This design was run with modified .lib files in place of the original ASAP7 PDK's. Gate delays, capacitances and power were changed (see the excerpt below), so these are not the results of the original ASAP7. The PDK's .lef, .gds and wire RC files are unchanged.

===== config.mk =====
export PLATFORM = asap7
export DESIGN_NAME = dac_update_arbiter_flat
export DESIGN_NICKNAME = d
export VERILOG_FILES = /design/src/rtl/dac_update_arbiter_pkg.sv /design/src/rtl/dac_update_arbiter_if.sv /design/src/rtl/dac_update_arbiter_rr_arbiter.sv /design/src/rtl/dac_update_arbiter.sv /design/src/flat_wrapper.sv
export SDC_FILE = /design/constraint.sdc
export NUM_CORES = 1
export LEC_CHECK = 0
export CAP_MARGIN = 20
export CORE_MARGIN = 1
export CORE_UTILIZATION = 40
export CORNER = TC
export CTS_CLUSTER_DIAMETER = 8
export CTS_CLUSTER_SIZE = 20
export DETAILED_ROUTE_END_ITERATION = 10
export DONT_BUFFER_PORTS = 1
export GPL_ROUTABILITY_DRIVEN = 0
export SLEW_MARGIN = 0
export SYNTH_ARGS = -nofsm -noshare
export SYNTH_HDL_FRONTEND = slang
export SYNTH_SLANG_ARGS = --single-unit
export TC_NLDM_LIB_FILES = /design/modified/asap7sc7p5t_AO_RVT_TT_nldm_211120.lib /design/modified/asap7sc7p5t_INVBUF_RVT_TT_nldm_220122.lib /design/modified/asap7sc7p5t_OA_RVT_TT_nldm_211120.lib /design/modified/asap7sc7p5t_SIMPLE_RVT_TT_nldm_211120.lib /design/modified/asap7sc7p5t_SEQ_RVT_TT_nldm_220123.lib

===== constraint.sdc =====
# times in ps, capacitances in fF
create_clock -name clk -period 360 [get_ports clk]
set_input_delay 54 -clock clk [delete_from_list [all_inputs] [get_ports clk]]
set_output_delay 54 -clock clk [all_outputs]
set_load 1 [all_outputs]

===== src/rtl/dac_update_arbiter_pkg.sv =====
// Shared types and helpers for the DAC update arbiter: FSM state encoding,
// default sizing and round-robin pointer arithmetic.
package dac_update_arbiter_pkg;

  typedef enum logic [1:0] {
    ST_IDLE       = 2'd0,
    ST_LAUNCH     = 2'd1,
    ST_WAIT_START = 2'd2,
    ST_WAIT_DONE  = 2'd3
  } arb_state_t;

  localparam int DAC_DATA_WIDTH      = 16;
  localparam int DAC_TIMEOUT_DEFAULT = 4096;
  localparam int DAC_N_REQ_DEFAULT   = 4;

  function automatic int id_width(input int n);
    return (n > 1) ? $clog2(n) : 1;
  endfunction

  // Pointer to the requester after the winner, wrapping to 0.
  function automatic int rr_next(input int idx, input int n);
    return (idx >= n - 1) ? 0 : idx + 1;
  endfunction

endpackage


===== src/rtl/dac_update_arbiter_if.sv =====
// Requester and SPI-controller signals of the DAC update arbiter.
// slave: the arbiter itself; master: the requester / SPI controller side.
interface dac_update_arbiter_if
  import dac_update_arbiter_pkg::*;
#(
  parameter int N_REQ      = DAC_N_REQ_DEFAULT,
  parameter int DATA_WIDTH = DAC_DATA_WIDTH
) ();

  localparam int ID_W = id_width(N_REQ);

  logic [N_REQ-1:0]            req_i;
  logic [N_REQ*DATA_WIDTH-1:0] data_i;
  logic [N_REQ-1:0]            ack_o;
  logic [DATA_WIDTH-1:0]       spi_data_o;
  logic                        spi_renew_o;
  logic                        spi_busy_i;
  logic                        spi_en_o;
  logic [ID_W-1:0]             active_id_o;
  logic                        busy_o;
  logic                        err_timeout_o;
  logic                        err_clr_i;

  modport slave (
    input  req_i, data_i, spi_busy_i, err_clr_i,
    output ack_o, spi_data_o, spi_renew_o, spi_en_o, active_id_o, busy_o, err_timeout_o
  );

  modport master (
    output req_i, data_i, spi_busy_i, err_clr_i,
    input  ack_o, spi_data_o, spi_renew_o, spi_en_o, active_id_o, busy_o, err_timeout_o
  );

endinterface


===== src/rtl/dac_update_arbiter_rr_arbiter.sv =====
// Combinational round-robin picker: first requester at or after ptr, wrapping.
// Returns one-hot grant, its index and a valid flag.
module rr_arbiter
  import dac_update_arbiter_pkg::*;
#(
  parameter int N  = DAC_N_REQ_DEFAULT,
  localparam int IW = id_width(N)
) (
  input  logic [N-1:0]  req,
  input  logic [IW-1:0] ptr,
  output logic [N-1:0]  grant,
  output logic [IW-1:0] idx,
  output logic          valid
);

  logic [IW-1:0] hi_idx;
  logic [IW-1:0] lo_idx;
  logic          hi_vld;
  logic          lo_vld;

  // Two scans: lowest request at/above ptr wins, else lowest overall (wrap).
  always_comb begin
    hi_idx = '0;
    lo_idx = '0;
    hi_vld = 1'b0;
    lo_vld = 1'b0;
    for (int k = N - 1; k >= 0; k--) begin
      if (req[k]) begin
        lo_idx = IW'(k);
        lo_vld = 1'b1;
        if (IW'(k) >= ptr) begin
          hi_idx = IW'(k);
          hi_vld = 1'b1;
        end
      end
    end
  end

  always_comb begin
    grant = '0;
    valid = lo_vld;
    idx   = hi_vld ? hi_idx : lo_idx;
    if (lo_vld) grant[idx] = 1'b1;
  end

endmodule


===== src/rtl/dac_update_arbiter.sv =====
// Shares one SPI DAC controller between N_REQ requesters: round-robin grant,
// code capture, renew strobe, busy tracking with timeout, and completion ack.
module dac_update_arbiter
  import dac_update_arbiter_pkg::*;
#(
  parameter int N_REQ       = DAC_N_REQ_DEFAULT,
  parameter int DATA_WIDTH  = DAC_DATA_WIDTH,
  parameter int TIMEOUT_CYC = DAC_TIMEOUT_DEFAULT
) (
  input logic                 clk,
  input logic                 rst,
  dac_update_arbiter_if.slave bus
);

  localparam int IW = id_width(N_REQ);
  localparam int CW = $clog2(TIMEOUT_CYC) + 1;
  localparam logic [CW-1:0] CNT_LAST = CW'(TIMEOUT_CYC - 1);

  arb_state_t            state;
  logic [IW-1:0]         rr_ptr;
  logic [CW-1:0]         cnt;

  logic [N_REQ-1:0]      elig;
  logic [N_REQ-1:0]      grant;
  logic [IW-1:0]         grant_idx;
  logic                  grant_vld;
  logic [DATA_WIDTH-1:0] sel_data;

  logic [DATA_WIDTH-1:0] spi_data_q;
  logic [IW-1:0]         active_id_q;
  logic                  renew_q;
  logic                  en_q;
  logic                  busy_q;
  logic [N_REQ-1:0]      ack_q;
  logic                  err_q;

  function automatic logic [CW-1:0] cnt_sat_inc(input logic [CW-1:0] c);
    return (&c) ? c : c + CW'(1);
  endfunction

  function automatic logic [N_REQ-1:0] id_onehot(input logic [IW-1:0] id);
    logic [N_REQ-1:0] v;
    v     = '0;
    v[id] = 1'b1;
    return v;
  endfunction

  // A requester being acked this cycle cannot win again until it re-requests.
  assign elig = bus.req_i & ~ack_q;

  rr_arbiter #(.N(N_REQ)) u_rr (
    .req   (elig),
    .ptr   (rr_ptr),
    .grant (grant),
    .idx   (grant_idx),
    .valid (grant_vld)
  );

  always_comb begin
    sel_data = '0;
    for (int k = 0; k < N_REQ; k++) begin
      if (grant[k]) sel_data = sel_data | bus.data_i[k*DATA_WIDTH +: DATA_WIDTH];
    end
  end

  always_ff @(posedge clk or posedge rst) begin
    if (rst) begin
      state       <= ST_IDLE;
      rr_ptr      <= '0;
      cnt         <= '0;
      spi_data_q  <= '0;
      active_id_q <= '0;
      renew_q     <= 1'b0;
      en_q        <= 1'b0;
      busy_q      <= 1'b0;
      ack_q       <= '0;
      err_q       <= 1'b0;
    end else begin
      renew_q <= 1'b0;
      ack_q   <= '0;
      // A timeout later in this block overrides the clear.
      if (bus.err_clr_i) err_q <= 1'b0;

      case (state)
        ST_IDLE: begin
          if (grant_vld) begin
            spi_data_q  <= sel_data;
            active_id_q <= grant_idx;
            rr_ptr      <= IW'(rr_next(int'(grant_idx), N_REQ));
            en_q        <= 1'b1;
            busy_q      <= 1'b1;
            state       <= ST_LAUNCH;
          end
        end

        ST_LAUNCH: begin
          cnt     <= '0;
          renew_q <= 1'b1;
          state   <= bus.spi_busy_i ? ST_WAIT_DONE : ST_WAIT_START;
        end

        ST_WAIT_START: begin
          if (bus.spi_busy_i) begin
            cnt   <= '0;
            state <= ST_WAIT_DONE;
          end else if (cnt >= CNT_LAST) begin
            err_q  <= 1'b1;
            ack_q  <= id_onehot(active_id_q);
            en_q   <= 1'b0;
            busy_q <= 1'b0;
            state  <= ST_IDLE;
          end else begin
            cnt <= cnt_sat_inc(cnt);
          end
        end

        ST_WAIT_DONE: begin
          if (!bus.spi_busy_i) begin
            ack_q  <= id_onehot(active_id_q);
            en_q   <= 1'b0;
            busy_q <= 1'b0;
            state  <= ST_IDLE;
          end else if (cnt >= CNT_LAST) begin
            err_q  <= 1'b1;
            ack_q  <= id_onehot(active_id_q);
            en_q   <= 1'b0;
            busy_q <= 1'b0;
            state  <= ST_IDLE;
          end else begin
            cnt <= cnt_sat_inc(cnt);
          end
        end

        default: state <= ST_IDLE;
      endcase
    end
  end

  assign bus.ack_o         = ack_q;
  assign bus.spi_data_o    = spi_data_q;
  assign bus.spi_renew_o   = renew_q;
  assign bus.spi_en_o      = en_q;
  assign bus.active_id_o   = active_id_q;
  assign bus.busy_o        = busy_q;
  assign bus.err_timeout_o = err_q;

endmodule


===== src/flat_wrapper.sv =====
// flat-port wrapper written by rule: the top's interface ports become plain ports
module dac_update_arbiter_flat import dac_update_arbiter_pkg::*;
#(
  parameter int N_REQ       = DAC_N_REQ_DEFAULT,
  parameter int DATA_WIDTH  = DAC_DATA_WIDTH,
  parameter int TIMEOUT_CYC = DAC_TIMEOUT_DEFAULT
)
  (clk, rst, bus_req_i, bus_data_i, bus_spi_busy_i, bus_err_clr_i, bus_ack_o, bus_spi_data_o, bus_spi_renew_o, bus_spi_en_o, bus_active_id_o, bus_busy_o, bus_err_timeout_o);
  dac_update_arbiter_if #(.N_REQ(N_REQ), .DATA_WIDTH(DATA_WIDTH)) bus_i ();
  input logic clk;
  input logic rst;
  input wire logic [$bits(bus_i.req_i)-1:0] bus_req_i;
  input wire logic [$bits(bus_i.data_i)-1:0] bus_data_i;
  input wire logic [$bits(bus_i.spi_busy_i)-1:0] bus_spi_busy_i;
  input wire logic [$bits(bus_i.err_clr_i)-1:0] bus_err_clr_i;
  output wire logic [$bits(bus_i.ack_o)-1:0] bus_ack_o;
  output wire logic [$bits(bus_i.spi_data_o)-1:0] bus_spi_data_o;
  output wire logic [$bits(bus_i.spi_renew_o)-1:0] bus_spi_renew_o;
  output wire logic [$bits(bus_i.spi_en_o)-1:0] bus_spi_en_o;
  output wire logic [$bits(bus_i.active_id_o)-1:0] bus_active_id_o;
  output wire logic [$bits(bus_i.busy_o)-1:0] bus_busy_o;
  output wire logic [$bits(bus_i.err_timeout_o)-1:0] bus_err_timeout_o;
  assign bus_i.req_i = bus_req_i;
  assign bus_i.data_i = bus_data_i;
  assign bus_i.spi_busy_i = bus_spi_busy_i;
  assign bus_i.err_clr_i = bus_err_clr_i;
  assign bus_ack_o = bus_i.ack_o;
  assign bus_spi_data_o = bus_i.spi_data_o;
  assign bus_spi_renew_o = bus_i.spi_renew_o;
  assign bus_spi_en_o = bus_i.spi_en_o;
  assign bus_active_id_o = bus_i.active_id_o;
  assign bus_busy_o = bus_i.busy_o;
  assign bus_err_timeout_o = bus_i.err_timeout_o;
  dac_update_arbiter #(.N_REQ(N_REQ), .DATA_WIDTH(DATA_WIDTH), .TIMEOUT_CYC(TIMEOUT_CYC)) u_core (.clk(clk), .rst(rst), .bus(bus_i));
endmodule

===== asap7_excerpts/config.mk =====
# From asap7/config.mk (excerpt)
# The design's config.mk overrides what is set with ?=.
export DONT_USE_CELLS          = *x1p*_ASAP7* *xp*_ASAP7*
export DONT_USE_CELLS          += SDF* ICG*
export IO_PLACER_H             ?= M4
export IO_PLACER_V             ?= M5
export MIN_ROUTING_LAYER       ?= M2
export MIN_CLK_ROUTING_LAYER   ?= M4
export MAX_ROUTING_LAYER       ?= M7

===== asap7_excerpts/tech.lef =====
# From asap7/lef/asap7_tech_1x_201209.lef (excerpt)
LAYER M1
  TYPE ROUTING ;
  DIRECTION VERTICAL ;
  PITCH 0.036 ;
  WIDTH 0.018 ;
END M1
LAYER M2
  TYPE ROUTING ;
  DIRECTION HORIZONTAL ;
  WIDTH 0.018 ;
  PITCH 0.045 0.036 ;
END M2
LAYER M3
  TYPE ROUTING ;
  DIRECTION VERTICAL ;
  PITCH 0.036 ;
  WIDTH 0.018 ;
END M3
LAYER M4
  TYPE ROUTING ;
  DIRECTION HORIZONTAL ;
  PITCH 0.048 ;
  WIDTH 0.024 ;
END M4
LAYER M5
  TYPE ROUTING ;
  DIRECTION VERTICAL ;
  PITCH 0.048 ;
  WIDTH 0.024 ;
END M5
LAYER M6
  TYPE ROUTING ;
  DIRECTION HORIZONTAL ;
  PITCH 0.064 ;
  WIDTH 0.032 ;
END M6
LAYER M7
  TYPE ROUTING ;
  DIRECTION VERTICAL ;
  PITCH 0.064 ;
  WIDTH 0.032 ;
  TYPE ROUTING ;
  DIRECTION VERTICAL ;
END M7
# From asap7/lef/asap7sc7p5t_28_R_1x_220121a.lef (excerpt)
SITE asap7sc7p5t
  CLASS CORE ;
  SIZE 0.054 BY 0.270 ;
END asap7sc7p5t

===== asap7_excerpts/setRC.tcl =====
# From asap7/setRC.tcl (excerpt)
# Resistance in kohm and capacitance in fF, per um of wire. Final timing uses extracted values instead.
set_layer_rc -layer M2 -resistance 4.62311E-02 -capacitance 1.84542E-01
set_layer_rc -layer M3 -resistance 3.63251E-02 -capacitance 1.53955E-01
set_layer_rc -layer M4 -resistance 2.03083E-02 -capacitance 1.89434E-01
set_layer_rc -layer M5 -resistance 1.93005E-02 -capacitance 1.71593E-01
set_layer_rc -layer M6 -resistance 1.18619E-02 -capacitance 1.76146E-01
set_layer_rc -layer M7 -resistance 1.25311E-02 -capacitance 1.47030E-01
set_wire_rc -signal -resistance 3.23151E-02 -capacitance 1.73323E-01
set_wire_rc -clock -resistance 5.13971E-02 -capacitance 1.44549E-01

===== asap7_excerpts/modified/cells.lib =====
/* Modified .lib (not the original ASAP7 values) */
/* An excerpt, not the whole library; the values are the modified ones that the flow read. It holds,
   for a selection of cell families, the type with the most total area after synthesis of run 1.
   Some cells of the worst setup path after synthesis of run 1 are included. Some of that path's
   arcs have their delay table, with only the index points near the path's slews and loads. Where
   several tables fit an arc's edges, the slowest sets its delay; tables that set no delay on this
   path are left out. Further tables are examples, with their first few index points only. Units and
   nominal conditions, the same in each file, are given once. Everything else is left out. */
/* /design/modified/asap7sc7p5t_AO_RVT_TT_nldm_211120.lib (modified) */
library (asap7sc7p5t_AO_RVT_TT_nldm_211120) {
  delay_model : table_lookup;
  capacitive_load_unit (1,ff);
  leakage_power_unit : "1pW";
  time_unit : "1ps";
  voltage_unit : "1V";
  nom_voltage : 0.7;
  lu_table_template (delay_template_7x7_x1) {
    variable_1 : input_net_transition;
    variable_2 : total_output_net_capacitance;
  }
  power_lut_template (power_template_7x7_x1) {
    variable_1 : input_transition_time;
    variable_2 : total_output_net_capacitance;
  }
  cell (AO21x1_ASAP7_75t_R) {
    area : 0.08748;
    leakage_power () {
      value : 115.266;
    }
    pin (Y) {
      direction : output;
      function : "(A1 * A2) + (B)";
      timing () {
        related_pin : "A1";
        timing_sense : positive_unate;
        timing_type : combinational;
        cell_rise (delay_template_7x7_x1) {
          index_1 ("5, 10, 20");
          index_2 ("0.72, 1.44, 2.88");
          values ( \
            "12.9579, 15.5013, 20.1227", \
            "13.819, 16.361, 20.9783", \
            "15.4005, 17.9453, 22.5719" \
          );
        }
      }
      internal_power () {
        related_pin : "B";
        when : "(!A1 * !A2)";
        rise_power (power_template_7x7_x1) {
          index_1 ("5, 10, 20");
          index_2 ("0.72, 1.44, 2.88");
          values ( \
            "0.0909648, 0.0946134, 0.0976005", \
            "0.0872208, 0.0906633, 0.0937602", \
            "0.0835524, 0.0864537, 0.0903618" \
          );
        }
      }
    }
    pin (A1) {
      direction : input;
      capacitance : 0.539344;
      rise_capacitance : 0.539344;
      fall_capacitance : 0.531055;
    }
    pin (A2) {
      direction : input;
      capacitance : 0.552919;
      rise_capacitance : 0.552919;
      fall_capacitance : 0.552522;
    }
    pin (B) {
      direction : input;
      capacitance : 0.553615;
      rise_capacitance : 0.547575;
      fall_capacitance : 0.553615;
    }
  }
}
/* /design/modified/asap7sc7p5t_INVBUF_RVT_TT_nldm_220122.lib (modified) */
library (asap7sc7p5t_INVBUF_RVT_TT_nldm_211120) {
  lu_table_template (delay_template_7x7_x1) {
    variable_1 : input_net_transition;
    variable_2 : total_output_net_capacitance;
  }
  cell (BUFx3_ASAP7_75t_R) {
    area : 0.08748;
    leakage_power () {
      value : 167.802;
    }
    pin (Y) {
      direction : output;
      function : "A";
      timing () {
        related_pin : "A";
        timing_sense : positive_unate;
        timing_type : combinational;
        cell_rise (delay_template_7x7_x1) {
          index_1 ("5, 10, 20");
          index_2 ("1.44, 2.88");
          values ( \
            "15.796, 18.2753", \
            "17.6212, 20.0882", \
            "21.0113, 23.4537" \
          );
        }
      }
    }
    pin (A) {
      direction : input;
      capacitance : 0.509968;
      rise_capacitance : 0.509968;
      fall_capacitance : 0.509948;
    }
  }
  cell (INVx1_ASAP7_75t_R) {
    area : 0.04374;
    leakage_power () {
      value : 24.0446;
    }
    pin (Y) {
      direction : output;
      function : "!A";
      timing () {
        related_pin : "A";
        timing_sense : negative_unate;
        timing_type : combinational;
        cell_rise (delay_template_7x7_x1) {
          index_1 ("5, 10");
          index_2 ("0.72, 1.44, 2.88");
          values ( \
            "5.80201, 8.26665, 13.0834", \
            "7.30746, 9.75736, 14.5428" \
          );
        }
      }
    }
    pin (A) {
      direction : input;
      capacitance : 0.681921;
      rise_capacitance : 0.681921;
      fall_capacitance : 0.681612;
    }
  }
}
/* /design/modified/asap7sc7p5t_OA_RVT_TT_nldm_211120.lib (modified) */
library (asap7sc7p5t_OA_RVT_TT_nldm_211120) {
  lu_table_template (delay_template_7x7_x1) {
    variable_1 : input_net_transition;
    variable_2 : total_output_net_capacitance;
  }
  power_lut_template (power_template_7x7_x1) {
    variable_1 : input_transition_time;
    variable_2 : total_output_net_capacitance;
  }
  cell (OA221x2_ASAP7_75t_R) {
    area : 0.23328;
    leakage_power () {
      value : 135.643;
    }
    pin (Y) {
      direction : output;
      function : "(A1 * B1 * C) + (A1 * B2 * C) + (A2 * B1 * C) + (A2 * B2 * C)";
      timing () {
        related_pin : "A1";
        timing_sense : positive_unate;
        timing_type : combinational;
        cell_rise (delay_template_7x7_x1) {
          index_1 ("5, 10");
          index_2 ("1.44, 2.88");
          values ( \
            "19.5612, 22.8847", \
            "20.599, 23.9196" \
          );
        }
      }
      internal_power () {
        related_pin : "C";
        when : "(!A1 * A2 * !B1 * B2)";
        rise_power (power_template_7x7_x1) {
          index_1 ("5, 10, 20");
          index_2 ("1.44, 2.88");
          values ( \
            "0.162071, 0.169877", \
            "0.158425, 0.165798", \
            "0.152198, 0.157765" \
          );
        }
      }
    }
    pin (A1) {
      direction : input;
      capacitance : 0.883375;
      rise_capacitance : 0.883375;
      fall_capacitance : 0.87466;
    }
    pin (A2) {
      direction : input;
      capacitance : 0.946669;
      rise_capacitance : 0.946669;
      fall_capacitance : 0.930328;
    }
    pin (B1) {
      direction : input;
      capacitance : 0.864546;
      rise_capacitance : 0.864546;
      fall_capacitance : 0.857007;
    }
    pin (B2) {
      direction : input;
      capacitance : 0.930806;
      rise_capacitance : 0.930806;
      fall_capacitance : 0.915999;
    }
    pin (C) {
      direction : input;
      capacitance : 0.916086;
      rise_capacitance : 0.915546;
      fall_capacitance : 0.916086;
    }
  }
}
/* /design/modified/asap7sc7p5t_SIMPLE_RVT_TT_nldm_211120.lib (modified) */
library (asap7sc7p5t_SIMPLE_RVT_TT_nldm_211120) {
  lu_table_template (delay_template_7x7_x1) {
    variable_1 : input_net_transition;
    variable_2 : total_output_net_capacitance;
  }
  cell (AND2x2_ASAP7_75t_R) {
    area : 0.08748;
    leakage_power () {
      value : 148.288;
    }
    pin (Y) {
      direction : output;
      function : "(A * B)";
    }
    pin (A) {
      direction : input;
      capacitance : 0.434993;
      rise_capacitance : 0.434993;
      fall_capacitance : 0.423093;
    }
    pin (B) {
      direction : input;
      capacitance : 0.47369;
      rise_capacitance : 0.473422;
      fall_capacitance : 0.47369;
    }
  }
  cell (AND2x4_ASAP7_75t_R) {
    area : 0.1458;
    pin (Y) {
      direction : output;
      function : "(A * B)";
      timing () {
        related_pin : "B";
        timing_sense : positive_unate;
        timing_type : combinational;
        cell_rise (delay_template_7x7_x1) {
          index_1 ("10, 20, 40");
          index_2 ("2.88, 5.76, 11.52");
          values ( \
            "17.9592, 21.1456, 26.736", \
            "20.8056, 23.9839, 29.5735", \
            "25.1626, 28.4205, 34.0996" \
          );
        }
      }
    }
    pin (A) {
      direction : input;
      capacitance : 0.920538;
      rise_capacitance : 0.920538;
      fall_capacitance : 0.900126;
    }
    pin (B) {
      direction : input;
      capacitance : 0.887775;
      rise_capacitance : 0.886905;
      fall_capacitance : 0.887775;
    }
  }
  cell (NAND2x1_ASAP7_75t_R) {
    area : 0.08748;
    leakage_power () {
      value : 59.3031;
    }
    pin (Y) {
      direction : output;
      function : "(!A) + (!B)";
    }
    pin (A) {
      direction : input;
      capacitance : 1.11891;
      rise_capacitance : 1.11891;
      fall_capacitance : 1.07799;
    }
    pin (B) {
      direction : input;
      capacitance : 1.11907;
      rise_capacitance : 1.11739;
      fall_capacitance : 1.11907;
    }
  }
  cell (NAND3x2_ASAP7_75t_R) {
    area : 0.2916;
    pin (Y) {
      direction : output;
      function : "(!A) + (!B) + (!C)";
      timing () {
        related_pin : "B";
        timing_sense : negative_unate;
        timing_type : combinational;
        cell_rise (delay_template_7x7_x1) {
          index_1 ("20, 40, 80");
          index_2 ("2.88, 5.76");
          values ( \
            "23.6143, 30.3014", \
            "31.3796, 38.7339", \
            "42.7685, 52.837" \
          );
        }
      }
    }
    pin (A) {
      direction : input;
      capacitance : 2.98754;
      rise_capacitance : 2.97827;
      fall_capacitance : 2.98754;
    }
    pin (B) {
      direction : input;
      capacitance : 2.92034;
      rise_capacitance : 2.92034;
      fall_capacitance : 2.80529;
    }
    pin (C) {
      direction : input;
      capacitance : 2.69468;
      rise_capacitance : 2.69468;
      fall_capacitance : 2.56252;
    }
  }
  cell (NOR2x1_ASAP7_75t_R) {
    area : 0.08748;
    leakage_power () {
      value : 45.9552;
    }
    pin (Y) {
      direction : output;
      function : "(!A * !B)";
      timing () {
        related_pin : "A";
        timing_sense : negative_unate;
        timing_type : combinational;
        cell_rise (delay_template_7x7_x1) {
          index_1 ("5, 10, 20");
          index_2 ("0.72, 1.44");
          values ( \
            "10.5406, 13.727", \
            "12.2483, 15.4599", \
            "14.9596, 18.5332" \
          );
        }
      }
    }
    pin (A) {
      direction : input;
      capacitance : 0.911238;
      rise_capacitance : 0.877006;
      fall_capacitance : 0.911238;
    }
    pin (B) {
      direction : input;
      capacitance : 0.925634;
      rise_capacitance : 0.925634;
      fall_capacitance : 0.923386;
    }
  }
  cell (OR2x2_ASAP7_75t_R) {
    area : 0.08748;
    leakage_power () {
      value : 114.141;
    }
    pin (Y) {
      direction : output;
      function : "(A) + (B)";
    }
    pin (A) {
      direction : input;
      capacitance : 0.486448;
      rise_capacitance : 0.47564;
      fall_capacitance : 0.486448;
    }
    pin (B) {
      direction : input;
      capacitance : 0.499933;
      rise_capacitance : 0.499933;
      fall_capacitance : 0.498777;
    }
  }
  cell (OR4x1_ASAP7_75t_R) {
    area : 0.10206;
    pin (Y) {
      direction : output;
      function : "(A) + (B) + (C) + (D)";
      timing () {
        related_pin : "B";
        timing_sense : positive_unate;
        timing_type : combinational;
        cell_fall (delay_template_7x7_x1) {
          index_1 ("20, 40, 80");
          index_2 ("1.44, 2.88");
          values ( \
            "39.94, 46.2707", \
            "44.3819, 50.7514", \
            "51.5152, 58.07" \
          );
        }
      }
    }
    pin (A) {
      direction : input;
      capacitance : 0.572328;
      rise_capacitance : 0.572328;
      fall_capacitance : 0.568798;
    }
    pin (B) {
      direction : input;
      capacitance : 0.529781;
      rise_capacitance : 0.519431;
      fall_capacitance : 0.529781;
    }
    pin (C) {
      direction : input;
      capacitance : 0.525866;
      rise_capacitance : 0.515548;
      fall_capacitance : 0.525866;
    }
    pin (D) {
      direction : input;
      capacitance : 0.544543;
      rise_capacitance : 0.5326;
      fall_capacitance : 0.544543;
    }
  }
  cell (OR4x2_ASAP7_75t_R) {
    area : 0.11664;
    pin (Y) {
      direction : output;
      function : "(A) + (B) + (C) + (D)";
      timing () {
        related_pin : "C";
        timing_sense : positive_unate;
        timing_type : combinational;
        cell_fall (delay_template_7x7_x1) {
          index_1 ("10, 20");
          index_2 ("2.88, 5.76");
          values ( \
            "48.5381, 55.638", \
            "50.4458, 57.5701" \
          );
        }
      }
    }
    pin (A) {
      direction : input;
      capacitance : 0.570482;
      rise_capacitance : 0.570482;
      fall_capacitance : 0.569508;
    }
    pin (B) {
      direction : input;
      capacitance : 0.529514;
      rise_capacitance : 0.518264;
      fall_capacitance : 0.529514;
    }
    pin (C) {
      direction : input;
      capacitance : 0.526391;
      rise_capacitance : 0.515467;
      fall_capacitance : 0.526391;
    }
    pin (D) {
      direction : input;
      capacitance : 0.543108;
      rise_capacitance : 0.531298;
      fall_capacitance : 0.543108;
    }
  }
  cell (TIEHIx1_ASAP7_75t_R) {
    area : 0.04374;
    leakage_power () {
      value : 0.797918;
    }
    pin (H) {
      direction : output;
      function : "1";
    }
  }
  cell (XNOR2x2_ASAP7_75t_R) {
    area : 0.16038;
    leakage_power () {
      value : 130.095;
    }
    pin (Y) {
      direction : output;
      function : "(A * B) + (!A * !B)";
    }
    pin (A) {
      direction : input;
      capacitance : 1.15746;
      rise_capacitance : 1.15239;
      fall_capacitance : 1.15746;
    }
    pin (B) {
      direction : input;
      capacitance : 1.11901;
      rise_capacitance : 1.11901;
      fall_capacitance : 0.994566;
    }
  }
  cell (XOR2x1_ASAP7_75t_R) {
    area : 0.17496;
    pin (Y) {
      direction : output;
      function : "(A * !B) + (!A * B)";
      timing () {
        related_pin : "B";
        timing_sense : positive_unate;
        timing_type : combinational;
        when : "!A";
        cell_rise (delay_template_7x7_x1) {
          index_1 ("10, 20, 40");
          index_2 ("0.72, 1.44");
          values ( \
            "18.4549, 21.1758", \
            "20.9595, 23.7171", \
            "24.9205, 27.6781" \
          );
        }
      }
    }
    pin (A) {
      direction : input;
      capacitance : 1.80761;
      rise_capacitance : 1.80761;
      fall_capacitance : 1.78831;
    }
    pin (B) {
      direction : input;
      capacitance : 1.81187;
      rise_capacitance : 1.81187;
      fall_capacitance : 1.76215;
    }
  }
}
/* /design/modified/asap7sc7p5t_SEQ_RVT_TT_nldm_220123.lib (modified) */
library (asap7sc7p5t_SEQ_RVT_TT_nldm_220123) {
  lu_table_template (delay_template_7x7) {
    variable_1 : input_net_transition;
    variable_2 : total_output_net_capacitance;
  }
  power_lut_template (passive_power_template_7x1) {
    variable_1 : input_transition_time;
  }
  cell (DFFASRHQNx1_ASAP7_75t_R) {
    area : 0.37908;
    leakage_power () {
      value : 222.187;
    }
    pin (QN) {
      direction : output;
      function : "IQN";
      timing () {
        related_pin : "CLK";
        timing_sense : non_unate;
        timing_type : rising_edge;
        cell_fall (delay_template_7x7) {
          index_1 ("5, 10");
          index_2 ("2.88, 5.76, 11.52");
          values ( \
            "76.6264, 91.9356, 116.576", \
            "78.5978, 93.9069, 118.553" \
          );
        }
      }
    }
    pin (CLK) {
      direction : input;
      capacitance : 0.402722;
      rise_capacitance : 0.402722;
      fall_capacitance : 0.401154;
      internal_power () {
        when : "(!D * !RESETN * !SETN * !QN)";
        rise_power (passive_power_template_7x1) {
          index_1 ("5, 10");
          values ( \
            "0.234972, 0.232415" \
          );
        }
      }
    }
    pin (D) {
      direction : input;
      capacitance : 0.488661;
      rise_capacitance : 0.488661;
      fall_capacitance : 0.486117;
    }
    pin (RESETN) {
      direction : input;
      capacitance : 0.643617;
      rise_capacitance : 0.643617;
      fall_capacitance : 0.641472;
    }
    pin (SETN) {
      direction : input;
      capacitance : 0.939122;
      rise_capacitance : 0.937199;
      fall_capacitance : 0.939122;
    }
    ff (IQN,IQNN) {
      clear : "!SETN";
      clocked_on : "CLK";
      next_state : "!D";
      preset : "!RESETN";
    }
  }
}

# results with the modified .lib
== Yosys cells after proc, flatten, opt, wreduce, memory -nomap -nowiden ==
Cells that the tools add are included.

* Mux-type cells: 61
* $lt $le $gt $ge: 9
* Reduce and logical (&&, ||, !) cells: 9
* $mul: 0
* Bitwise logic cells: 5
* Equal/unequal tests: 6
* Div/mod/pow operators: 0
* Shift operators: 0
* Add/sub/neg operators: 2

{| class="wikitable"
|+ Operators with widths
! kind !! number
|-
| 16-bit two-way mux || 4
|-
| 13-bit two-way mux || 4
|-
| 16-bit bitwise OR || 3
|-
| 13-bit case mux with 3 select lines || 1
|-
| 2-bit two-way mux || 16
|-
| 1-bit two-way mux || 25
|-
| 4-bit two-way mux || 4
|-
| 13-bit by 1-bit adder with 13-bit output (second input constant) || 1
|-
| 13-bit by 12-bit >= comparator with 1-bit output (second input constant) || 1
|-
| 13-bit AND reduction || 1
|-
| 2-bit case mux with 4 select lines || 1
|-
| 4-bit case mux with 2 select lines || 1
|-
| 2-bit by 3-bit < comparator with 1-bit output (second input constant) || 2
|-
| 1-bit case mux with 3 select lines || 2
|-
| 3-bit nonzero test || 2
|-
| 4-bit AND || 1
|-
| 1-bit demux with 2-bit select || 2
|-
| 2-bit equality test (second input constant) || 2
|-
| 1-bit by 2-bit >= comparator with 1-bit output (first input constant) || 2
|-
| 2-bit by 1-bit >= comparator with 1-bit output (second input constant) || 2
|-
| 2-bit != test (second input constant) || 2
|-
| 4-bit NOT || 1
|-
| 2-bit AND reduction || 2
|-
| 3-bit AND reduction || 1
|-
| other kinds (8) || 9
|}

* Bits in registers: 43
* Memory bits (read-only): 0
* Output and inout bits: 26
* Memories: 0
* Memory bits (writable): 0
* Latch bits: 0
* Bits of input ports: 72
* Logic and storage cells: 102

== Longest topological paths before layout ==
Gate-level depths: netlist of run 1.

* Depth in word-level cells: 22
* Depth in mapped cells: 9
* Gate-level depth less buffers: 6

== By module ==
From an unflattened synthesis of run 1, not the netlist that was laid out.

* Cells, all modules: 286
* Area total of the unflattened synthesis: 39.905 um^2

{| class="wikitable"
|+ By module, submodules not included
! module !! area each (um^2) !! instances !! seq. area each (um^2) !! cells an instance
|-
| dac_update_arbiter || 35.940 || 1 || 16.300 || 251
|-
| rr_arbiter || 3.966 || 1 || 0.000 || 35
|}

== Worst setup path before layout of run 1 ==
Ideal clock, no wire load.

* Path type: register -> register
* From: register u_core.cnt[2]
* To: register u_core.cnt[6]
* Slack: 50.6 ps
* Stages on the path, launching flop included: 7
* Data arrival time: 288.3 ps
* Data required time: 339.0 ps
* Period minus slack after synthesis: 309.4 ps
* Path buffers: 0
* Path through: DFFASRHQNx1 > OR4x1 > OR4x2 > NAND3x2 > OR5x2 > XOR2x1 > AND2x4

* Word-level cells in the longest chain between the ends: 5
* Elaborated cells between the ends (all ways): 8
* Those cells by class: add/sub (1); order compare (1); mux (5); reduce/logical (1)

{| class="wikitable"
|+ Ends and longest elaborated chain
! element !! RTL line !! RTL
|-
| start: declaration || dac_update_arbiter.sv:21 || <nowiki>logic [CW-1:0] cnt;</nowiki>
|-
| start signal: assignment || dac_update_arbiter.sv:113 || <nowiki>cnt <= cnt_sat_inc(cnt);</nowiki>
|-
| start signal: assignment || dac_update_arbiter.sv:130 || <nowiki>cnt <= cnt_sat_inc(cnt);</nowiki>
|-
| 13-bit by 1-bit adder with 13-bit output or 13-bit AND reduction (tied branches) || dac_update_arbiter.sv:38 || <nowiki>return (&c) ? c : c + CW'(1);</nowiki>
|-
| 13-bit two-way mux || dac_update_arbiter.sv:38 ||
|-
| 13-bit two-way mux (*) || dac_update_arbiter.sv:106, dac_update_arbiter.sv:123 ||
|-
| 13-bit two-way mux, on equally long branches || dac_update_arbiter.sv:118, dac_update_arbiter.sv:103 ||
|-
| 13-bit case mux with 3 select lines (*) || dac_update_arbiter.sv:84 || <nowiki>case (state)</nowiki>
|}

Mark *: on every way between the ends. The rest lies on a longest branch, timed or not. The select of a mux whose other input is x is not followed.
A chain may end at the register's enable or synchronous reset.

== Final worst setup path of run 1 ==
* From: register u_core.cnt[10]
* To: register u_core.ack_q[1] (netlist: u_core.bus.ack_o[1])

* Word-level cells in the longest chain between the ends: 4
* Elaborated cells between the ends (all ways): 5
* Those cells by class: order compare (1); mux (4)

{| class="wikitable"
|+ Ends and longest elaborated chain
! element !! RTL line !! RTL
|-
| 13-bit by 12-bit >= comparator with 1-bit output (*) || dac_update_arbiter.sv:106, dac_update_arbiter.sv:123 ||
|-
| 4-bit two-way mux (*) || dac_update_arbiter.sv:106, dac_update_arbiter.sv:123 ||
|-
| 4-bit two-way mux, on equally long branches || dac_update_arbiter.sv:118, dac_update_arbiter.sv:103 ||
|-
| 4-bit case mux with 2 select lines (*) || dac_update_arbiter.sv:84 ||
|-
| end signal: assignment || dac_update_arbiter.sv:108 || <nowiki>ack_q <= id_onehot(active_id_q);</nowiki>
|-
| end signal: assignment || dac_update_arbiter.sv:119 || <nowiki>ack_q <= id_onehot(active_id_q);</nowiki>
|-
| end signal: assignment || dac_update_arbiter.sv:125 || <nowiki>ack_q <= id_onehot(active_id_q);</nowiki>
|-
| end: declaration || dac_update_arbiter.sv:34 || <nowiki>logic [N_REQ-1:0] ack_q;</nowiki>
|}

Mark *: on every way between the ends. The rest lies on a longest branch, timed or not.

== Cells and area after synthesis of run 1, for the excerpt's cell types ==
{| class="wikitable"
|+ Cells by type
! cell type !! number !! total area (um^2)
|-
| DFFASRHQNx1 || 43 || 16.300
|-
| AO21x1 || 32 || 2.799
|-
| OA221x2 || 8 || 1.866
|-
| AND2x2 || 19 || 1.662
|-
| INVx1 || 36 || 1.575
|-
| XNOR2x2 || 5 || 0.802
|-
| BUFx3 || 9 || 0.787
|-
| NAND2x1 || 8 || 0.700
|-
| NOR2x1 || 8 || 0.700
|-
| OR2x2 || 4 || 0.350
|-
| AND2x4 || 2 || 0.292
|-
| NAND3x2 || 1 || 0.292
|-
| OR4x1 || 2 || 0.204
|-
| XOR2x1 || 1 || 0.175
|-
| OR4x2 || 1 || 0.117
|-
| TIEHIx1 || 1 || 0.044
|-
| types not in the excerpt (28) || 108 || 12.830
|-
| total || 288 || 41.495
|}

== Worst setup path after synthesis of run 1, arc by arc ==
Ideal clock, no wire load.

* Path type: register -> register
* Clock arrival at the launching flip-flop: 0.0 ps

{| class="wikitable"
|+ Arcs
! cell type !! timing arc !! edges !! input slew (ps) !! fanout !! load (fF) !! arc delay (ps)
|-
| DFFASRHQNx1 || CLK -> QN || rise -> fall || 0.0 || 5 || 4.46 || 83.0
|-
| OR4x1 || B -> Y || fall -> fall || 54.9 || 2 || 1.45 || 47.1
|-
| OR4x2 || C -> Y || fall -> fall || 19.1 || 3 || 4.25 || 53.7
|-
| NAND3x2 || B -> Y || fall -> rise || 26.6 || 5 || 4.84 || 30.9
|-
| OR5x2 || E -> Y || rise -> rise || 40.2 || 2 || 2.31 || 34.8
|-
| XOR2x1 || B -> Y || rise -> rise || 15.6 || 1 || 0.89 || 20.5
|-
| AND2x4 || B -> Y || rise -> rise || 21.0 || 1 || 0.49 || 18.4
|}

* Data arrival time: 288.3 ps
* Data required time: 339.0 ps
* Slack: 50.6 ps

# results with the modified .lib
==> metrics.md, run 1 <==
| Metric | Value |
|---|---|
| Die Ht | `12.2 um` |
| Root buf cell | `BUFx2` |
| Final Util | `0.450` |
| M4 wire len | `113 um` |
| Post-synth top flop | `DFFASRHQNx1` |
| Leakage Power | `22.8 nW` |
| WL/cell | `2.22 um` |
| Final Skew | `5.13 ps` |
| # IOs | `98` |
| WP data arrival | `359 ps` |
| DR iter-0 viols | `90` |
| Yosys Warn Count | `1` |
| Clk buf depth | `2` |
| Htree depth | `2` |
| TritonCTS Buffers | `5` |
| Initial core utilization | `0.409` |
| Critical path capture point type | `flip-flop` |
| Final min period | `322 ps` |
| PwrDens | `13400 mW/mm^2` |
| Max Cap Viol | `0` |
| Via Count | `2871` |
| Wl on M2 | `322 um` |
| Area of the multi-input gates | `21.9 sq um` |
| Syn Area/Cell | `0.144 sq um` |
| Row cnt | `37` |
| Number of post-CTS setup repair buffers | `0` |
| Final instance area | `45.6 sq um` |
| Worst-path clk slew | `37 ps` |
| CP Data Required Time | `398 ps` |
| Share of synthesized registers carrying an async set or reset | `1.00` |
| Area Growth Syn to Fin | `9.98%` |
| Net count, final | `403` |
| Sequential Area | `16.3 sq um` |
| M3 wire len | `383 um` |
| CP startpoint kind | `flip-flop` |
| FF+latch count, synth | `43` |
| Status | `finished, final reports clean` |
| Worst-Margin Slew | `129 ps` |
| Vias in the first global route | `2737` |
| Max rail drop VDD | `3.35 mV` |
| Setup violations, final | `0` |
| CP max FO | `7` |
| Worst skew pair latency | `54 ps` |
| Tot GR Track Use | `0.0752` |
| Fin. max-slew vios | `0` |
| TritonCTS clock tree | `done` |
| Kind of critical path | `reg2reg` |
| Post_cts resized | `0` |
| Synth Cell Area | `41.5 sq um` |
| RSZ-0062 raised after global routing | `false` |
| Hold crit path type | `in2async` |
| Vias/cell | `7.09` |
| Ant diodes | `0` |
| First-pass GRT wire length | `1.41 mm` |
| Clock sinks | `43` |
| Synthesized instance count | `288` |
| Period utilization | `0.894` |
| Gr ovfl total | `0` |
| Detail Route Antenna Nets | `0` |
| Total negative slack | `0 ps` |
| Fillers | `527` |
| Total Routed Length | `898 um` |
| Fmax | `3110 MHz` |
| Final hold viol count | `0` |
| Die area | `148 sq um` |
| Placement Cell Area | `44.7 sq um` |
| Layout cell share with drive strength beyond 1 | `0.284` |
| Hold_buf cts | `2` |
| Relative slew margins | `0.596` |
| Top sig layer | `M5` |
| DP HPWL | `687 um` |
| Largest net degree at the start of global routing | `44` |
| Core area | `101 sq um` |
| Yosys cell types | `44` |
| IO Port Bufs | `0` |
| Register area share after synthesis | `0.393` |
| Drt pass-1 iters | `4` |
| DRC viols | `0` |
| Width of the chip | `12.2 um` |
routing by layer:
layer | track usage | vias up
M1 | - | 1066
M2 | 0.164 | 1525
M3 | 0.131 | 207
M4 | 0.0377 | 73
M5 | 0.0423 | 0
M6 | 0 | 0
M7 | 0 | -
layout by cell type (no fill, tap or decap), types with 8 or more instances in the layout:
cell,instances
NOR2x1,8
BUFx3,10
AND2x2,19
OA221x2,8
DFFASRHQNx1,43
OA211x2,10
AO221x1,9
AO22x1,8
AO32x1,9
AND3x1,16
AO21x1,32
NAND2x1,8
BUFx2,9
INVx1,36
TIEHIx1,43
OA21x2,13
path summary, 6_finish.rpt:
| check | from | endpoint | slack (ps) | cells after the start |
|---|---|---|---|---|
| min reg2reg | u_core.bus.busy_o | u_core.bus.busy_o | 61 | 1 |
| min in group clk | bus_data_i[16] | u_core.bus.spi_data_o[0] | 6 | 2 |
| max | u_core.cnt[10] | u_core.bus.ack_o[1] | 38 | 6 |
| max in group asynchronous | rst | u_core.bus.spi_data_o[3] | 314 | 2 |
| min | rst | u_core.cnt[5] | 6 | 2 |
| max reg2reg | u_core.cnt[10] | u_core.bus.ack_o[1] | 38 | 6 |
Yosys cell counts, types with 2 or more instances:
cell / number / area, sq um
DFFASRHQNx1: 43 / 16.3
INVx1: 36 / 1.57
AO21x1: 32 / 2.80
AND2x2: 19 / 1.66
AND3x1: 16 / 1.40
OA21x2: 13 / 1.33
OA211x2: 10 / 1.17
AO221x1: 9 / 1.31
AO32x1: 9 / 1.05
BUFx3: 9 / 0.787
AO22x1: 8 / 1.05
NAND2x1: 8 / 0.700
NOR2x1: 8 / 0.700
OA221x2: 8 / 1.87
BUFx2: 7 / 0.510
OAI21x1: 5 / 0.583
XNOR2x2: 5 / 0.802
AND3x2: 4 / 0.408
OR2x2: 4 / 0.350
OR3x1: 3 / 0.262
AND2x4: 2 / 0.292
AOI211x1: 2 / 0.350
AOI21x1: 2 / 0.233
AOI22x1: 2 / 0.292
BUFx6f: 2 / 0.292
NAND3x1: 2 / 0.321
NOR3x1: 2 / 0.321
OR4x1: 2 / 0.204
sequential cells by signal (all words and copies together), names as in the netlist:
name                      count
u_core.bus.spi_en_o           1
u_core.cnt                   13
u_core.bus.busy_o             1
u_core.bus.ack_o              4
u_core.bus.spi_data_o        16
u_core.rr_ptr                 2
u_core.bus.active_id_o        2
u_core.bus.err_timeout_o      1
u_core.bus.spi_renew_o        1
u_core.state                  2
power breakdown:
group / switching (mW) / total, mW / internal [mW]
sequential: 0.0288 / 0.193 / 0.164
combinational: 0.188 / 0.340 / 0.152
clock: 0.0399 / 0.0780 / 0.0381
cell type report:
cell class,count,share of cell area
Tie cell,43,0.0412
Inverter,36,0.0345
Tap cell,74,0.0473
Timing Repair Buffer,13,0.0240
Multi-Input combinational cell,189,0.479
Clock buffer,7,0.0166
Sequential cell,43,0.357
logic make-up (layout without fill, tap and decap cells):
logic type                after synthesis  count (layout)  synth area share
other                                   1              43           0.00105
DFF                                    43              43             0.393
buffers and inverters                  55              56            0.0791
and+or+nand+nor                        78              78             0.191
AOI/OAI and AO/OA                     103             103             0.304
xor gates and xnor gates                8               8            0.0316
worst max-delay path, cell delays in order, from the launching register on:
cell and delay (ps):
DFFASRHQNx1 84, OR5x1 52, OR4x2 55, AND2x4 23, OA21x2 21, AOI211x1 36
AND3x2 32
metrics by stage:
| stage | hold WS [ps] | power [mW] | cells | setup WS [ps] |
|---|---|---|---|---|
| final | 6.26 | 0.611 | 405 | 38.3 |
| after global placement | 47.0 | 0.537 | 395 | 49.4 |
| after floorplan | 46.6 | 0.517 | 330 | 50.6 |
| after CTS | 2.63 | 0.617 | 404 | 40.8 |
| after global routing | 0.389 | 0.642 | 405 | 32.8 |
| after detailed placement | 47.7 | 0.539 | 395 | 45.6 |
Power figures use the tool's default switching activity.
==> run 2: changes to the inputs <==
==> constraint.sdc (replaced) <==
# times in ps, capacitances in fF
create_clock -name clk -period 340 [get_ports clk]
set_input_delay 51 -clock clk [delete_from_list [all_inputs] [get_ports clk]]
set_output_delay 51 -clock clk [all_outputs]
set_load 1 [all_outputs]
# results with the modified .lib
==> run 2 against run 1 <==
Compared with the run above:
- sequential power up 6%
- die area unchanged
- sequential cell count unchanged
- final area rose by 1.5%
- worst hold slack better by 0.88 ps
- count of clock-buffer cells in the layout unchanged
- global-route usage is 0.15 points lower
- core utilization grew 0.68 points
- sequential share of layout area shrank 0.53 points
- non-clock buffer count rose by 10
- largest cell class unchanged
==> metrics.md, run 2 (synthesized netlist as in run 1, its figures left out) <==
| Metric | Value |
|---|---|
| Status | `finished, final reports clean` |
| Row cnt | `37` |
| Clk buf depth | `2` |
| Leakage Power | `23.2 nW` |
| Area Growth Syn to Fin | `11.6%` |
| Worst path bufs/invs | `0` |
| Reg2reg start | `u_core.bus.ack_o[1]` |
| Vias in the first global route | `2803` |
| Critical path capture point type | `flip-flop` |
| Hold crit path type | `in2async` |
| Post_cts resized | `0` |
| Vias/cell | `7.12` |
| Commonest cells after routing, fill and taps aside | `DFFASRHQNx1 (43), TIEHIx1 (43), INVx1 (36)` |
| Setup violations, final | `0` |
| Max Cap Viol | `0` |
| Kind of critical path | `reg2reg` |
| CP delay by family, top | `compound AO/OA/AOI/OAI gates` |
| Cells on worst reg2reg path | `6` |
| Final instance area | `46.3 sq um` |
| # IOs | `98` |
| CP Data Required Time | `393 ps` |
| WP data arrival | `369 ps` |
| Most frequent CP cell | `AO21x1` |
| Relative slew margins | `0.615` |
| Critical path's largest stage delay | `99 ps` |
| Max rail drop VDD | `3.65 mV` |
| Final Skew | `6.07 ps` |
| Core area | `101 sq um` |
| First-pass GRT wire length | `1.39 mm` |
| Placement Cell Area | `44.8 sq um` |
| Largest net degree at the start of global routing | `36` |
| Reg2Reg Setup Slack | `24 ps` |
| Final min period | `316 ps` |
| Layout cell share with drive strength beyond 1 | `0.307` |
| Width of the chip | `12.2 um` |
| R2r endpoint | `u_core.bus.spi_data_o[12]` |
| WL/cell | `2.16 um` |
| Total negative slack | `0 ps` |
| Fin. max-slew vios | `0` |
| Root buf cell | `BUFx2` |
| Slowest CP cell | `DFFASRHQNx1` |
| IO Port Bufs | `0` |
| Ant diodes | `0` |
| Period utilization | `0.930` |
| Worst-Margin Slew | `123 ps` |
| DRC viols | `0` |
| Drt pass-1 iters | `5` |
| RSZ-0062 raised after global routing | `false` |
| Final hold viol count | `0` |
| DR iter-0 viols | `87` |
| Htree depth | `2` |
| Max FFs per register | `16` |
| DP HPWL | `692 um` |
| Worst skew pair latency | `56 ps` |
| Die Ht | `12.2 um` |
| Detail Route Antenna Nets | `0` |
| Worst-path clk slew | `39 ps` |
| Tot GR Track Use | `0.0738` |
| Via Count | `2963` |
| Net count, final | `413` |
| Critical-path cell list | `AO32x1, NAND2x1, NAND2x2, AO21x1, OA221x2, AO21x1` |
| CP max FO | `16` |
| Total Routed Length | `898 um` |
| Clock sinks | `43` |
| CP startpoint kind | `flip-flop` |
| Gr ovfl total | `0` |
| Die area | `148 sq um` |
| TritonCTS Buffers | `5` |
| TritonCTS clock tree | `done` |
| Fmax | `3160 MHz` |
| CP Depth | `6` |
| Hold_buf cts | `5` |
| PwrDens | `13800 mW/mm^2` |
| Initial core utilization | `0.409` |
| Number of post-CTS setup repair buffers | `0` |
==> run 2: power by group <==
group | total (mW) | switching (mW) | internal [mW]
Combinational | 0.365 | 0.203 | 0.162
Clock | 0.0701 | 0.0443 | 0.0259
Sequential | 0.204 | 0.0307 | 0.174
Total | 0.640 | 0.278 | 0.362
==> run 2: worst max-delay path by stage <==
stage                                   start  slack (ps)                         to
after global placement         u_core.cnt[10]          33              u_core.cnt[6]
final                     u_core.bus.ack_o[1]          24  u_core.bus.spi_data_o[12]
after CTS                      u_core.cnt[10]          26              u_core.cnt[6]
after floorplan                 u_core.cnt[2]          31              u_core.cnt[6]
after detailed placement       u_core.cnt[10]          30              u_core.cnt[6]
after global routing           u_core.cnt[10]          18              u_core.cnt[6]
==> run 2: layout make-up <==
class / instances / area, sq um
clock buffer: 7 / 0.554
clock inverter: 1 / 0.0875
fill: 529 / 55.1
inverter: 36 / 1.57
multi-input combinational: 189 / 21.9
sequential: 43 / 16.3
tap: 74 / 2.16
tie: 43 / 1.88
timing repair buffer: 23 / 1.90
==> run 2: worst min-delay path, stage by stage <==
cell   delay [ps]
BUFx2          16
INVx1           8
BUFx2          29
==> run 2: per-layer routing <==
metal  track usage  vias up  wire [um]
M3           0.135      186        397
M5          0.0428        0         78
M6               0        0          0
M1               -     1087          -
M2           0.154     1616        321
M4          0.0356       74        100
M7               0        -          0
==> run 2: per-stage QoR <==
| stage | total power [mW] | hold slack [ps] | std cells | utilization | worst slack (ps) |
|---|---|---|---|---|---|
| 2_1_floorplan | 0.548 | 43.6 | 330 | - | 30.6 |
| 3_3_place_gp | 0.569 | 44.0 | 396 | 0.442 | 32.6 |
| 3_5_place_dp | 0.573 | 44.1 | 396 | 0.442 | 30.3 |
| 4_1_cts | 0.643 | 1.54 | 409 | 0.452 | 25.7 |
| 5_1_grt | 0.670 | 4.23 | 416 | 0.457 | 18.3 |
| 6_report | 0.640 | 7.14 | 416 | 0.457 | 24.0 |
